$ cat src/rtl/tdm_demux.sv
// rtl/tdm_demux.sv - receive-side TDM demultiplexer with frame lock and good-frame counter
module tdm_demux #(
    parameter int NUM_CH = 4,
    parameter int DATA_W = 1,
    parameter int CNT_W  = 8
) (
    input  logic                     clk,
    input  logic                     rst,
    input  logic [DATA_W-1:0]        din,
    input  logic                     din_valid,
    input  logic                     sync,
    output logic [NUM_CH*DATA_W-1:0] dout,
    output logic                     frame_valid,
    output logic                     frame_err,
    output logic                     locked,
    output logic [CNT_W-1:0]         frame_cnt
);

    localparam int IDX_W = (NUM_CH > 1) ? $clog2(NUM_CH) : 1;
    localparam logic [IDX_W-1:0] LAST_IDX = IDX_W'(NUM_CH - 1);

    typedef enum logic {
        HUNT = 1'b0,
        RUN  = 1'b1
    } state_t;

    state_t                          state_q, state_d;
    logic [IDX_W-1:0]                idx_q, idx_d;
    // Only slots 0..NUM_CH-2 are buffered; the last slot goes straight from din to dout.
    logic [NUM_CH-2:0][DATA_W-1:0]   shadow_q, shadow_d;
    logic [NUM_CH*DATA_W-1:0]        dout_d;
    logic                            frame_valid_d;
    logic                            frame_err_d;
    logic                            locked_d;
    logic [CNT_W-1:0]                frame_cnt_d;

    // Register all state and outputs; reset discards any partial frame without pulsing.
    always_ff @(posedge clk) begin
        if (rst) begin
            state_q     <= HUNT;
            idx_q       <= '0;
            shadow_q    <= '0;
            dout        <= '0;
            frame_valid <= 1'b0;
            frame_err   <= 1'b0;
            locked      <= 1'b0;
            frame_cnt   <= '0;
        end else begin
            state_q     <= state_d;
            idx_q       <= idx_d;
            shadow_q    <= shadow_d;
            dout        <= dout_d;
            frame_valid <= frame_valid_d;
            frame_err   <= frame_err_d;
            locked      <= locked_d;
            frame_cnt   <= frame_cnt_d;
        end
    end

    // Framing decisions: slot steering, error detection and atomic frame publication.
    always_comb begin
        state_d       = state_q;
        idx_d         = idx_q;
        shadow_d      = shadow_q;
        dout_d        = dout;
        frame_valid_d = 1'b0;
        frame_err_d   = 1'b0;
        locked_d      = locked;
        frame_cnt_d   = frame_cnt;

        if (din_valid) begin
            case (state_q)
                HUNT: begin
                    // Samples before the first sync carry no framing information; drop quietly.
                    if (sync) begin
                        shadow_d[0] = din;
                        idx_d       = IDX_W'(1);
                        state_d     = RUN;
                    end
                end

                RUN: begin
                    if (idx_q == '0) begin
                        if (sync) begin
                            shadow_d[0] = din;
                            idx_d       = IDX_W'(1);
                        end else begin
                            // Expected a frame boundary but none arrived: lose lock and re-hunt.
                            frame_err_d = 1'b1;
                            locked_d    = 1'b0;
                            idx_d       = '0;
                            state_d     = HUNT;
                        end
                    end else if (sync) begin
                        // Early sync: abandon the partial frame and treat this sample as slot 0.
                        frame_err_d = 1'b1;
                        locked_d    = 1'b0;
                        shadow_d[0] = din;
                        idx_d       = IDX_W'(1);
                    end else if (idx_q == LAST_IDX) begin
                        // Final slot: publish the whole frame in one edge.
                        dout_d        = {din, shadow_q};
                        frame_valid_d = 1'b1;
                        locked_d      = 1'b1;
                        frame_cnt_d   = frame_cnt + CNT_W'(1);
                        idx_d         = '0;
                    end else begin
                        for (int k = 1; k < NUM_CH - 1; k++) begin
                            if (idx_q == IDX_W'(k)) begin
                                shadow_d[k] = din;
                            end
                        end
                        idx_d = idx_q + IDX_W'(1);
                    end
                end

                default: begin
                    state_d = HUNT;
                    idx_d   = '0;
                end
            endcase
        end
    end

endmodule

$ cat config.mk
export PLATFORM = asap7
export DESIGN_NAME = tdm_demux
export DESIGN_NICKNAME = d
export VERILOG_FILES = /design/src/rtl/tdm_demux.sv
export SDC_FILE = /design/constraint.sdc
export NUM_CORES = 1
export LEC_CHECK = 0
export BUFFER_PORTS_ARGS = -buffer_cell BUFx4_ASAP7_75t_R
export CAP_MARGIN = 5
export CORE_MARGIN = 1
export CORE_UTILIZATION = 48
export CORNER = BC
export CTS_CLUSTER_SIZE = 10
export DETAILED_ROUTE_END_ITERATION = 7
export PLACE_DENSITY = 0.71
export SLEW_MARGIN = 20
export SYNTH_ARGS = -nofsm -noshare
export SYNTH_HDL_FRONTEND = slang
export SYNTH_SLANG_ARGS = --single-unit
$ cat constraint.sdc
# times in ps, capacitances in fF
create_clock -name clk -period 190 [get_ports clk]
set_input_delay 0 -clock clk [delete_from_list [all_inputs] [get_ports clk]]
set_output_delay 0 -clock clk [all_outputs]
set_load 1 [all_outputs]
* Yosys cells after proc, flatten, opt, wreduce, memory -nomap -nowiden
Cells that the tools add are included.
Cells by class: add/sub/neg operators 2, equality and inequality tests 5, mux-type cells 17, bitwise gates (word level) 5, reductions and logical operators 10
Operators by type and width (number):
- $reduce_and A6 Y1 | 2
- $mux W1 | 11
- $add A8 B1 Y8 const B | 1
- $mux W2 | 4
- $not A1 Y1 | 5
- $reduce_and A5 Y1 | 1
- $reduce_or A5 Y1 | 1
- $eq A2 B2 Y1 const B | 2
- $ne A2 B2 Y1 const B | 2
- $pmux W2 S2 | 1
- $reduce_and A2 Y1 | 2
- $reduce_and A4 Y1 | 1
- $reduce_bool A3 Y1 | 1
- $reduce_or A3 Y1 | 1
- $add A2 B1 Y2 const B | 1
- $eq A2 B1 Y1 const B | 1
- $logic_not A2 Y1 | 1
- $pmux W1 S2 | 1
Storage, ports and cells: bits in registers 21, input bits 5

* Logic depth before layout (Yosys ltp)
Gate-level depths: netlist (run 1).
depth after elaboration 5, depth in mapped cells 6, depth with buffers taken out 4

* Worst setup path before layout (run 1)
No wires, ideal clock.
path type reg-to-reg, from reg state_q, to reg dout[0], setup time 15.2 ps, data arrival time 154.0 ps, data required time 174.8 ps, path slack 20.8 ps, stages on the path, launching flop included 6, path buffers 1, clock period less this slack 169.2 ps, path through DFFHQNx1 > OR2x6 > OR4x1 > BUFx2 > NAND2x1 > OA211x2
Between the ends: cells in the longest elaborated chain, start to end 1
Ends and longest elaborated chain:
- start, declared | RTL line 27 | state_t state_q, state_d;
- start signal, assigned | RTL line 49 | state_q <= state_d;
- $reduce_and A5 Y1 (no line)
- end signal, assigned | RTL line 52 | dout <= dout_d;
- end, declared | RTL line 12 | output logic [NUM_CH*DATA_W-1:0] dout,
Every way passes these cells. A chain may end at the register's enable or synchronous reset.

* Worst setup path after layout (run 1)
from reg frame_cnt[0], to reg frame_cnt[7]
Between the ends: cells in the longest elaborated chain, start to end 1
Ends and longest elaborated chain:
- start, declared | RTL line 16 | output logic [CNT_W-1:0] frame_cnt
- start signal, assigned | RTL line 56 | frame_cnt <= frame_cnt_d;
- $add A8 B1 Y8 | RTL line 105 | frame_cnt_d = frame_cnt + CNT_W'(1);
Every way passes these cells.

==> tab_implementation.tex, run 1 <==
\begin{tabular}{lr}
\hline
Metric & Value \\
\hline
\multicolumn{2}{l}{\textbf{Power}} \\
\quad Standby leakage power & 11.91 nW \\
\quad Power density over the cells & 16650 nW/um\^{}2 \\
\quad IR Drop Worst-Case VDD & 6.370 mV \\
\quad Total power consumption of the routed design & 308.3 uW \\
\multicolumn{2}{l}{\textbf{Setup path}} \\
\quad Cell Chain, Critical Path & OR3x2 > OR3x1 > OR4x1 > OAI21x1 \\
\quad Total buffers and inverters traversed by the critical path & 0 \\
\quad Slowest stage delay, CP & 48 ps \\
\quad Critical path class & flop to flop \\
\quad Required time of the worst setup path & 218 ps \\
\quad Largest fanout on the critical path & 9 \\
\quad Slowest-stage cell, CP & DFFHQNx1\_ASAP7\_75t\_R \\
\quad CP Launch Type & flop \\
\quad Endpoint arrival time on the critical path & 194 ps \\
\quad Family with the most delay on the worst path & simple AND/OR/NAND/NOR gates \\
\quad Sort of element at the end of the critical path & flop \\
\multicolumn{2}{l}{\textbf{Synth}} \\
\quad Part of the Yosys area used for sequential elements & 41.87\% \\
\quad Area share of the largest cell type after synthesis & 41.87\% \\
\quad Number of warnings issued by yosys & 1 \\
\quad Nets in the synthesized netlist & 121 \\
\quad Dominant cell by count in the synthesized netlist & INVx1\_ASAP7\_75t\_R \\
\quad Distinct cell type count of the synthesized netlist & 29 \\
\quad Number of standard cells after synthesis & 116 \\
\quad Number of synthesized register bits & 21 \\
\quad Cell types occupying the most area after synthesis & DFFHQNx1\_ASAP7\_75t\_R (42\%), INVx1\_ASAP7\_75t\_R (6.6\%), OA211x2\_ASAP7\_75t\_R (6.4\%) \\
\quad Async S/R FF share, synth & 0\% \\
\quad Prevailing post-synth register cell & DFFHQNx1\_ASAP7\_75t\_R \\
\quad Top cells by instance count after synthesis & INVx1\_ASAP7\_75t\_R (22), DFFHQNx1\_ASAP7\_75t\_R (21), NAND2x1\_ASAP7\_75t\_R (9) \\
\quad Post-Syn Area & 14.62 sq um \\
\quad Avg Synthesized Cell Area & 0.1261 sq um \\
\quad Cell taking the most area after synthesis & DFFHQNx1\_ASAP7\_75t\_R \\
\multicolumn{2}{l}{\textbf{Timing}} \\
\quad Timing-limited maximum frequency & 6023 MHz \\
\quad Sum Neg Setup Slack & 0 ps \\
\quad Worst slew pin tran & 75.01 ps \\
\quad Clock period minus final worst setup slack & 166.0 ps \\
\quad Setup repair after global routing missed its margin & no \\
\quad Fin crit share & 87.38\% \\
\quad Remaining max-slew budget at the tightest pin & 76.56\% \\
\quad Final setup fails & 0 \\
\quad Final worst clock skew & 2.800 ps \\
\quad Max-slew violations & 0 \\
\quad Final hold violation count & 0 \\
\multicolumn{2}{l}{\textbf{Cells and area}} \\
\quad ANT cells & 0 \\
\quad Synthesis-to-layout area growth & 26.62\% \\
\quad Share of cells above drive strength 1 & 42.07\% \\
\quad \# nets final & 151 \\
\multicolumn{2}{l}{\textbf{Detailed routing}} \\
\quad Remaining antenna violation count after routing & 0 \\
\quad Sum of routed wire length over all layers & 250 um \\
\quad Vias per std cell & 5.708 \\
\quad Via count & 1056 \\
\quad Drt first pass iters & 2 \\
\quad Detailed-route DRC error count & 0 \\
\quad Number of DRC markers after the initial detailed-route iteration & 12 \\
\quad WL/cell & 1.351 um \\
\multicolumn{2}{l}{\textbf{Clocking}} \\
\quad Clock edge transition at the registers on the reported setup and hold paths & 27 ps \\
\quad Cts bufs inserted & 3 \\
\quad Clock Latency Late Sink & 35 ps \\
\quad Clock tree sinks & 21 \\
\quad PostCTS Resize Cnt & 0 \\
\quad TritonCTS clock tree & done \\
\quad CTS root buffer & BUFx2\_ASAP7\_75t\_R \\
\quad Max clock buf depth & 2 \\
\quad Maximum level of the CTS H-tree & 1 \\
\multicolumn{2}{l}{\textbf{GRT}} \\
\quad Wire length of the first global-routing pass & 434 um \\
\quad Via count of the first global-routing pass & 1043 \\
\quad GRT M3 Usage & 11.86\% \\
\quad Most used routing layer in global routing & M2 \\
\quad Remaining global-route overflow & 0 \\
\quad M4 Resource Use GR & 1.869\% \\
\quad Global-route total usage across every layer & 5.828\% \\
\quad Global Route M2 Usage & 12.46\% \\
\quad Maximum number of pins on one net before global-route repair & 17 \\
\multicolumn{2}{l}{\textbf{Floorplanning}} \\
\quad Die Footprint & 56.54 sq um \\
\quad Placement row count & 20 \\
\quad Core Region & 29.45 sq um \\
\quad Die Y & 7.519 um \\
\quad X dimension of the die & 7.519 um \\
\quad I/O Pins & 20 \\
\quad Initial core utilization & 49.65\% \\
\multicolumn{2}{l}{\textbf{Place}} \\
\quad Dpl hpwl & 185.1 um \\
\quad Input/output buffers & 19 \\
\quad Gp weighted congestion & 0.4595 \\
\multicolumn{2}{l}{\textbf{Run}} \\
\quad Maxcap violations & 0 \\
\multicolumn{2}{l}{\textbf{Worst hold path}} \\
\quad Classification of the worst-slack hold path & input pin to flop \\
\multicolumn{2}{l}{\textbf{Outcome}} \\
\quad Outcome & completed \\
\hline
\end{tabular}
-- repair_timing --
action / CTS / global route
setup buffers: 0 / 0
hold endpoints to repair: 12 / 0
hold buffers: 8 / 0
-- logic make-up (layout without fill, tap and decap cells) --
kind of cell	Yosys count	in the layout	synth area share, %
xor+xnor	1	1	1.097
buf+inv	28	57	10.77
simple gates	38	38	25.22
flops	21	21	41.87
compound gates	28	28	21.04
-- registers in the layout, indices dropped and copies added (netlist names) --
| name | flops |
|---|---|
| idx_q | 2 |
| frame_cnt | 8 |
| locked | 1 |
| frame_valid | 1 |
| frame_err | 1 |
| state_q | 1 |
| dout | 4 |
| shadow_q | 3 |
-- layout by cell type (no fill, tap or decap) --
cell                  Yosys  routed
AND2x2_ASAP7_75t_R        1       1
AND3x1_ASAP7_75t_R        3       3
AND3x2_ASAP7_75t_R        1       1
AND4x1_ASAP7_75t_R        1       1
AND5x1_ASAP7_75t_R        1       1
AO21x1_ASAP7_75t_R        5       5
AO21x2_ASAP7_75t_R        1       1
AO33x2_ASAP7_75t_R        1       1
AOI211x1_ASAP7_75t_R      1       1
AOI21x1_ASAP7_75t_R       2       2
BUFx12_ASAP7_75t_R        0       1
BUFx2_ASAP7_75t_R         3      11
BUFx3_ASAP7_75t_R         0       3
BUFx4_ASAP7_75t_R         0      19
DFFHQNx1_ASAP7_75t_R     21      21
INVx1_ASAP7_75t_R        22      22
INVx5_ASAP7_75t_R         1       1
NAND2x1_ASAP7_75t_R       9       9
NOR2x1_ASAP7_75t_R        7       7
NOR3x1_ASAP7_75t_R        1       1
OA211x2_ASAP7_75t_R       8       8
OA21x2_ASAP7_75t_R        8       8
OAI21x1_ASAP7_75t_R       2       2
OR2x2_ASAP7_75t_R         2       2
OR2x6_ASAP7_75t_R         1       1
OR3x1_ASAP7_75t_R         4       4
OR3x2_ASAP7_75t_R         1       1
OR4x1_ASAP7_75t_R         3       3
OR4x2_ASAP7_75t_R         1       1
OR5x1_ASAP7_75t_R         2       2
XOR2x2_ASAP7_75t_R        1       1
-- cell type report --
class                           count  area [sq um]
Sequential cell                    21         6.124
Multi-Input combinational cell     67         6.926
Clock buffer                        4        0.4520
Fill cell                         179         10.94
Inverter                           23         1.064
Timing Repair Buffer               30         2.785
Tap cell                           40         1.166
-- worst reg2reg max path, stage by stage (launching register included) --
cell	delay (ps)
DFFHQNx1_ASAP7_75t_R	48
OR3x2_ASAP7_75t_R	31
OR3x1_ASAP7_75t_R	39
OR4x1_ASAP7_75t_R	35
OAI21x1_ASAP7_75t_R	7
-- routing by layer --
metal,part of all wire [%],vias to the layer above,wire [um]
M1,-,446,-
M2,39,547,98
M3,49,47,122
M4,7.2,16,18
M5,4.0,0,10
M6,0,0,0
M7,0,-,0
-- path summary, 6_finish.rpt --
check | depth (start not counted) | startpoint | to | slack [ps]
hold reg to reg | 1 | frame_cnt[4] | frame_cnt[4] | 42
hold / removal | 3 | din | shadow_q[1] | 2
setup reg to reg | 4 | frame_cnt[0] | frame_cnt[7] | 24
setup / recovery | 4 | frame_cnt[0] | frame_cnt[7] | 24
-- report_power, final --
part / leakage (nW) / internal [mW] / switching [mW]
clock network: 0.359 / 0.0571 / 0.0527
logic: 8.10 / 0.0149 / 0.0148
registers: 3.46 / 0.168 / 0.00129
-- metrics by stage --
stage	util, %	worst slack [ps]	instances	instance area, sq um	hold WS, ps
after floorplan	-	20.77	116	14.62	-0.4541
after CTS	62.87	23.56	185	18.52	1.171
after detailed placement	59.36	24.17	173	17.48	19.52
after global routing	62.87	18.90	185	18.52	0.1807
after global placement	59.36	24.58	173	17.48	19.00
final	62.87	23.98	185	18.52	2.061
No activity file was read; power rests on OpenSTA's default activity.
==> run 2: changes to the inputs <==
- CELL_PAD_IN_SITES_DETAIL_PLACEMENT: unset -> 2
- CELL_PAD_IN_SITES_GLOBAL_PLACEMENT: unset -> 2
- CORE_UTILIZATION: 48 -> 35
- PLACE_DENSITY: 0.71 -> unset
- PLACE_DENSITY_LB_ADDON: unset -> 0.1
==> tab_implementation.tex, run 2 (same netlist as run 1, synthesis figures left out) <==
\begin{tabular}{lr}
\hline
Metric & Value \\
\hline
\multicolumn{2}{l}{\textbf{Cells and area}} \\
\quad Biggest register & frame\_cnt \\
\quad Post-layout util & 47.02\% (-16 points) \\
\quad Synthesis-to-layout area growth & 28.31\% \\
\quad Final instance area & 18.76 sq um (+1.3\%) \\
\quad Final instance count without filler cells & 192 (+3.8\%) \\
\quad Flip-flop count of the largest register after layout & 8 (unchanged) \\
\quad Leading cell types in the layout, fill and taps excluded & INVx1\_ASAP7\_75t\_R (22), DFFHQNx1\_ASAP7\_75t\_R (21), BUFx4\_ASAP7\_75t\_R (19) \\
\quad Largest registers & frame\_cnt x8, dout x4, shadow\_q x3 \\
\quad \# nets final & 152 (+0.66\%) \\
\quad Most frequent standard cell in the layout excluding fill and tap cells & INVx1\_ASAP7\_75t\_R \\
\quad Share of cells above drive strength 1 & 42.47\% (+0.40 points) \\
\quad ANT cells & 0 (unchanged) \\
\multicolumn{2}{l}{\textbf{Clocking}} \\
\quad PostCTS Resize Cnt & 0 (unchanged) \\
\quad Cts bufs inserted & 3 (unchanged) \\
\quad Number of buffers inserted by hold repair at cts & 8 (unchanged) \\
\quad CTS root buffer & BUFx2\_ASAP7\_75t\_R \\
\quad Maximum level of the CTS H-tree & 1 (unchanged) \\
\quad TritonCTS clock tree & done \\
\quad Clock edge transition at the registers on the reported setup and hold paths & 29 ps (about the same) \\
\quad Clock Latency Late Sink & 35 ps (about the same) \\
\quad Number of buffers added for setup after CTS & 0 (unchanged) \\
\quad Max clock buf depth & 2 (unchanged) \\
\quad Clock tree sinks & 21 (unchanged) \\
\multicolumn{2}{l}{\textbf{Detailed routing}} \\
\quad M4 WL post-DR & 18 um (unchanged) \\
\quad Total routed wire length on the M2 layer & 130 um (+33\%) \\
\quad Vias per std cell & 5.609 (-1.7\%) \\
\quad Routed wire length on M3 & 142 um (+16\%) \\
\quad Sum of routed wire length over all layers & 304 um (+22\%) \\
\quad Detailed-route DRC error count & 0 (unchanged) \\
\quad Remaining antenna violation count after routing & 0 (unchanged) \\
\quad WL/cell & 1.583 um (+17\%) \\
\quad Via count & 1077 (+2.0\%) \\
\quad Drt first pass iters & 3 (+1) \\
\quad Number of DRC markers after the initial detailed-route iteration & 21 (+9) \\
\multicolumn{2}{l}{\textbf{GRT}} \\
\quad Remaining global-route overflow & 0 (unchanged) \\
\quad Maximum number of pins on one net before global-route repair & 17 (unchanged) \\
\quad Wire length of the first global-routing pass & 499 um (+15\%) \\
\quad Via count of the first global-routing pass & 1158 (+11\%) \\
\quad Global-route total usage across every layer & 5.679\% (-0.15 points) \\
\multicolumn{2}{l}{\textbf{Place}} \\
\quad Dpl hpwl & 219 um (+18\%) \\
\quad Number of cells after detailed placement & 179 (+3.5\%) \\
\quad Input/output buffers & 19 (unchanged) \\
\quad Instance area at placement & 17.66 sq um (+1.0\%) \\
\quad Setup slack at placement & 24.96 ps (+0.7902 ps) \\
\quad Gp weighted congestion & 0.4737 (+3.1\%) \\
\multicolumn{2}{l}{\textbf{Power}} \\
\quad Seq pwr share & 54.2\% (-0.6 points) \\
\quad Relative contribution of the clock network to total power & 35.9\% (+0.3 points) \\
\quad Net switching power & 71.63 uW (+4.2\%) \\
\quad Design internal power & 240.0 uW (+0.19\%) \\
\quad IR Drop Worst-Case VDD & 4.563 mV (-28\%) \\
\quad Combinational Power Share & 9.9\% (+0.3 points) \\
\quad Standby leakage power & 11.95 nW (+0.37\%) \\
\quad Total power consumption of the routed design & 311.7 uW (+1.1\%) \\
\quad Power density over the cells & 16610 nW/um\^{}2 (-0.26\%) \\
\quad Fraction of power spent switching nets & 22.98\% (+0.68 points) \\
\multicolumn{2}{l}{\textbf{Setup path}} \\
\quad R2r worst-path depth & 4 (unchanged) \\
\quad CP Launch Type & flop \\
\quad Sort of element at the end of the critical path & flop \\
\quad Worst reg2reg setup slack & 24 ps (about the same) \\
\quad Required time of the worst setup path & 219 ps (about the same) \\
\quad Largest fanout on the critical path & 9 (unchanged) \\
\quad Critical path class & flop to flop \\
\quad Endpoint arrival time on the critical path & 195 ps (about the same) \\
\multicolumn{2}{l}{\textbf{Floorplanning}} \\
\quad Core Region & 39.91 sq um (+35\%) \\
\quad Initial core utilization & 36.65\% (-13 points) \\
\quad Die Y & 8.463 um (+13\%) \\
\quad X dimension of the die & 8.463 um (+13\%) \\
\quad Placement row count & 23 (+15\%) \\
\quad Die Footprint & 71.62 sq um (+27\%) \\
\quad I/O Pins & 20 (unchanged) \\
\multicolumn{2}{l}{\textbf{Worst hold path}} \\
\quad Classification of the worst-slack hold path & input pin to flop \\
\quad WHS Path Cells & 4 (+1) \\
\multicolumn{2}{l}{\textbf{Timing}} \\
\quad Worst Hold Slack & 9.319 ps (+7.258 ps) \\
\quad Worst slew pin tran & 77.14 ps (+2.127 ps) \\
\quad Timing-limited maximum frequency & 6040 MHz (+0.27\%) \\
\quad Max-slew violations & 0 (unchanged) \\
\quad Setup repair after global routing missed its margin & no \\
\quad Post-route worst setup slack & 24.44 ps (+0.4540 ps) \\
\quad Remaining max-slew budget at the tightest pin & 75.89\% (-0.66 points) \\
\quad Clock period minus final worst setup slack & 165.6 ps (-0.4540 ps) \\
\quad Final setup fails & 0 (unchanged) \\
\quad Final worst clock skew & 2.894 ps (+0.09340 ps) \\
\quad Sum Neg Setup Slack & 0 ps (unchanged) \\
\quad Final hold violation count & 0 (unchanged) \\
\quad Fin crit share & 87.14\% (-0.24 points) \\
\multicolumn{2}{l}{\textbf{Run}} \\
\quad Maxcap violations & 0 (unchanged) \\
\multicolumn{2}{l}{\textbf{Outcome}} \\
\quad Outcome & completed \\
\hline
\end{tabular}
## run 2: cell types whose count changed in the layout (fill, tap and decap cells not counted), sizes merged
| cell | delta |
|---|---|
| BUF | +1 |
## run 2: power groups by stage
stage	sequential (mW)	clock [mW]	combinational (mW)
global route	0.169	0.117	0.0321
detailed placement	0.176	0	0.0266
global placement	0.176	0	0.0262
CTS	0.169	0.113	0.0304
finish	0.169	0.112	0.0307
floorplan	0.177	0	0.0184
## run 2: per-layer routing
metal / track usage (%) / part of all wire [%]
M2: 11.48 / 43
M3: 11.95 / 47
M4: 2.101 / 5.9
M5: 2.079 / 3.6
M6: 0 / 0
M7: 0 / 0
## run 2: layout make-up
cell class / count / area [sq um]
fill: 283 / 21.14
sequential: 21 / 6.124
clock buffer: 4 / 0.4520
inverter: 23 / 1.064
timing repair buffer: 31 / 2.858
tap: 46 / 1.341
multi-input combinational: 67 / 6.926
## run 2: worst max-delay path, stage by stage (launching register included)
cell	delay, ps
DFFHQNx1_ASAP7_75t_R	47
OR3x2_ASAP7_75t_R	30
OR3x1_ASAP7_75t_R	40
OR4x1_ASAP7_75t_R	34
OAI21x1_ASAP7_75t_R	7
## run 2: final timing paths
check                from            to
max          frame_cnt[0]  frame_cnt[7]
min reg2reg  frame_cnt[4]  frame_cnt[4]
min                  sync        locked
max reg2reg  frame_cnt[0]  frame_cnt[7]
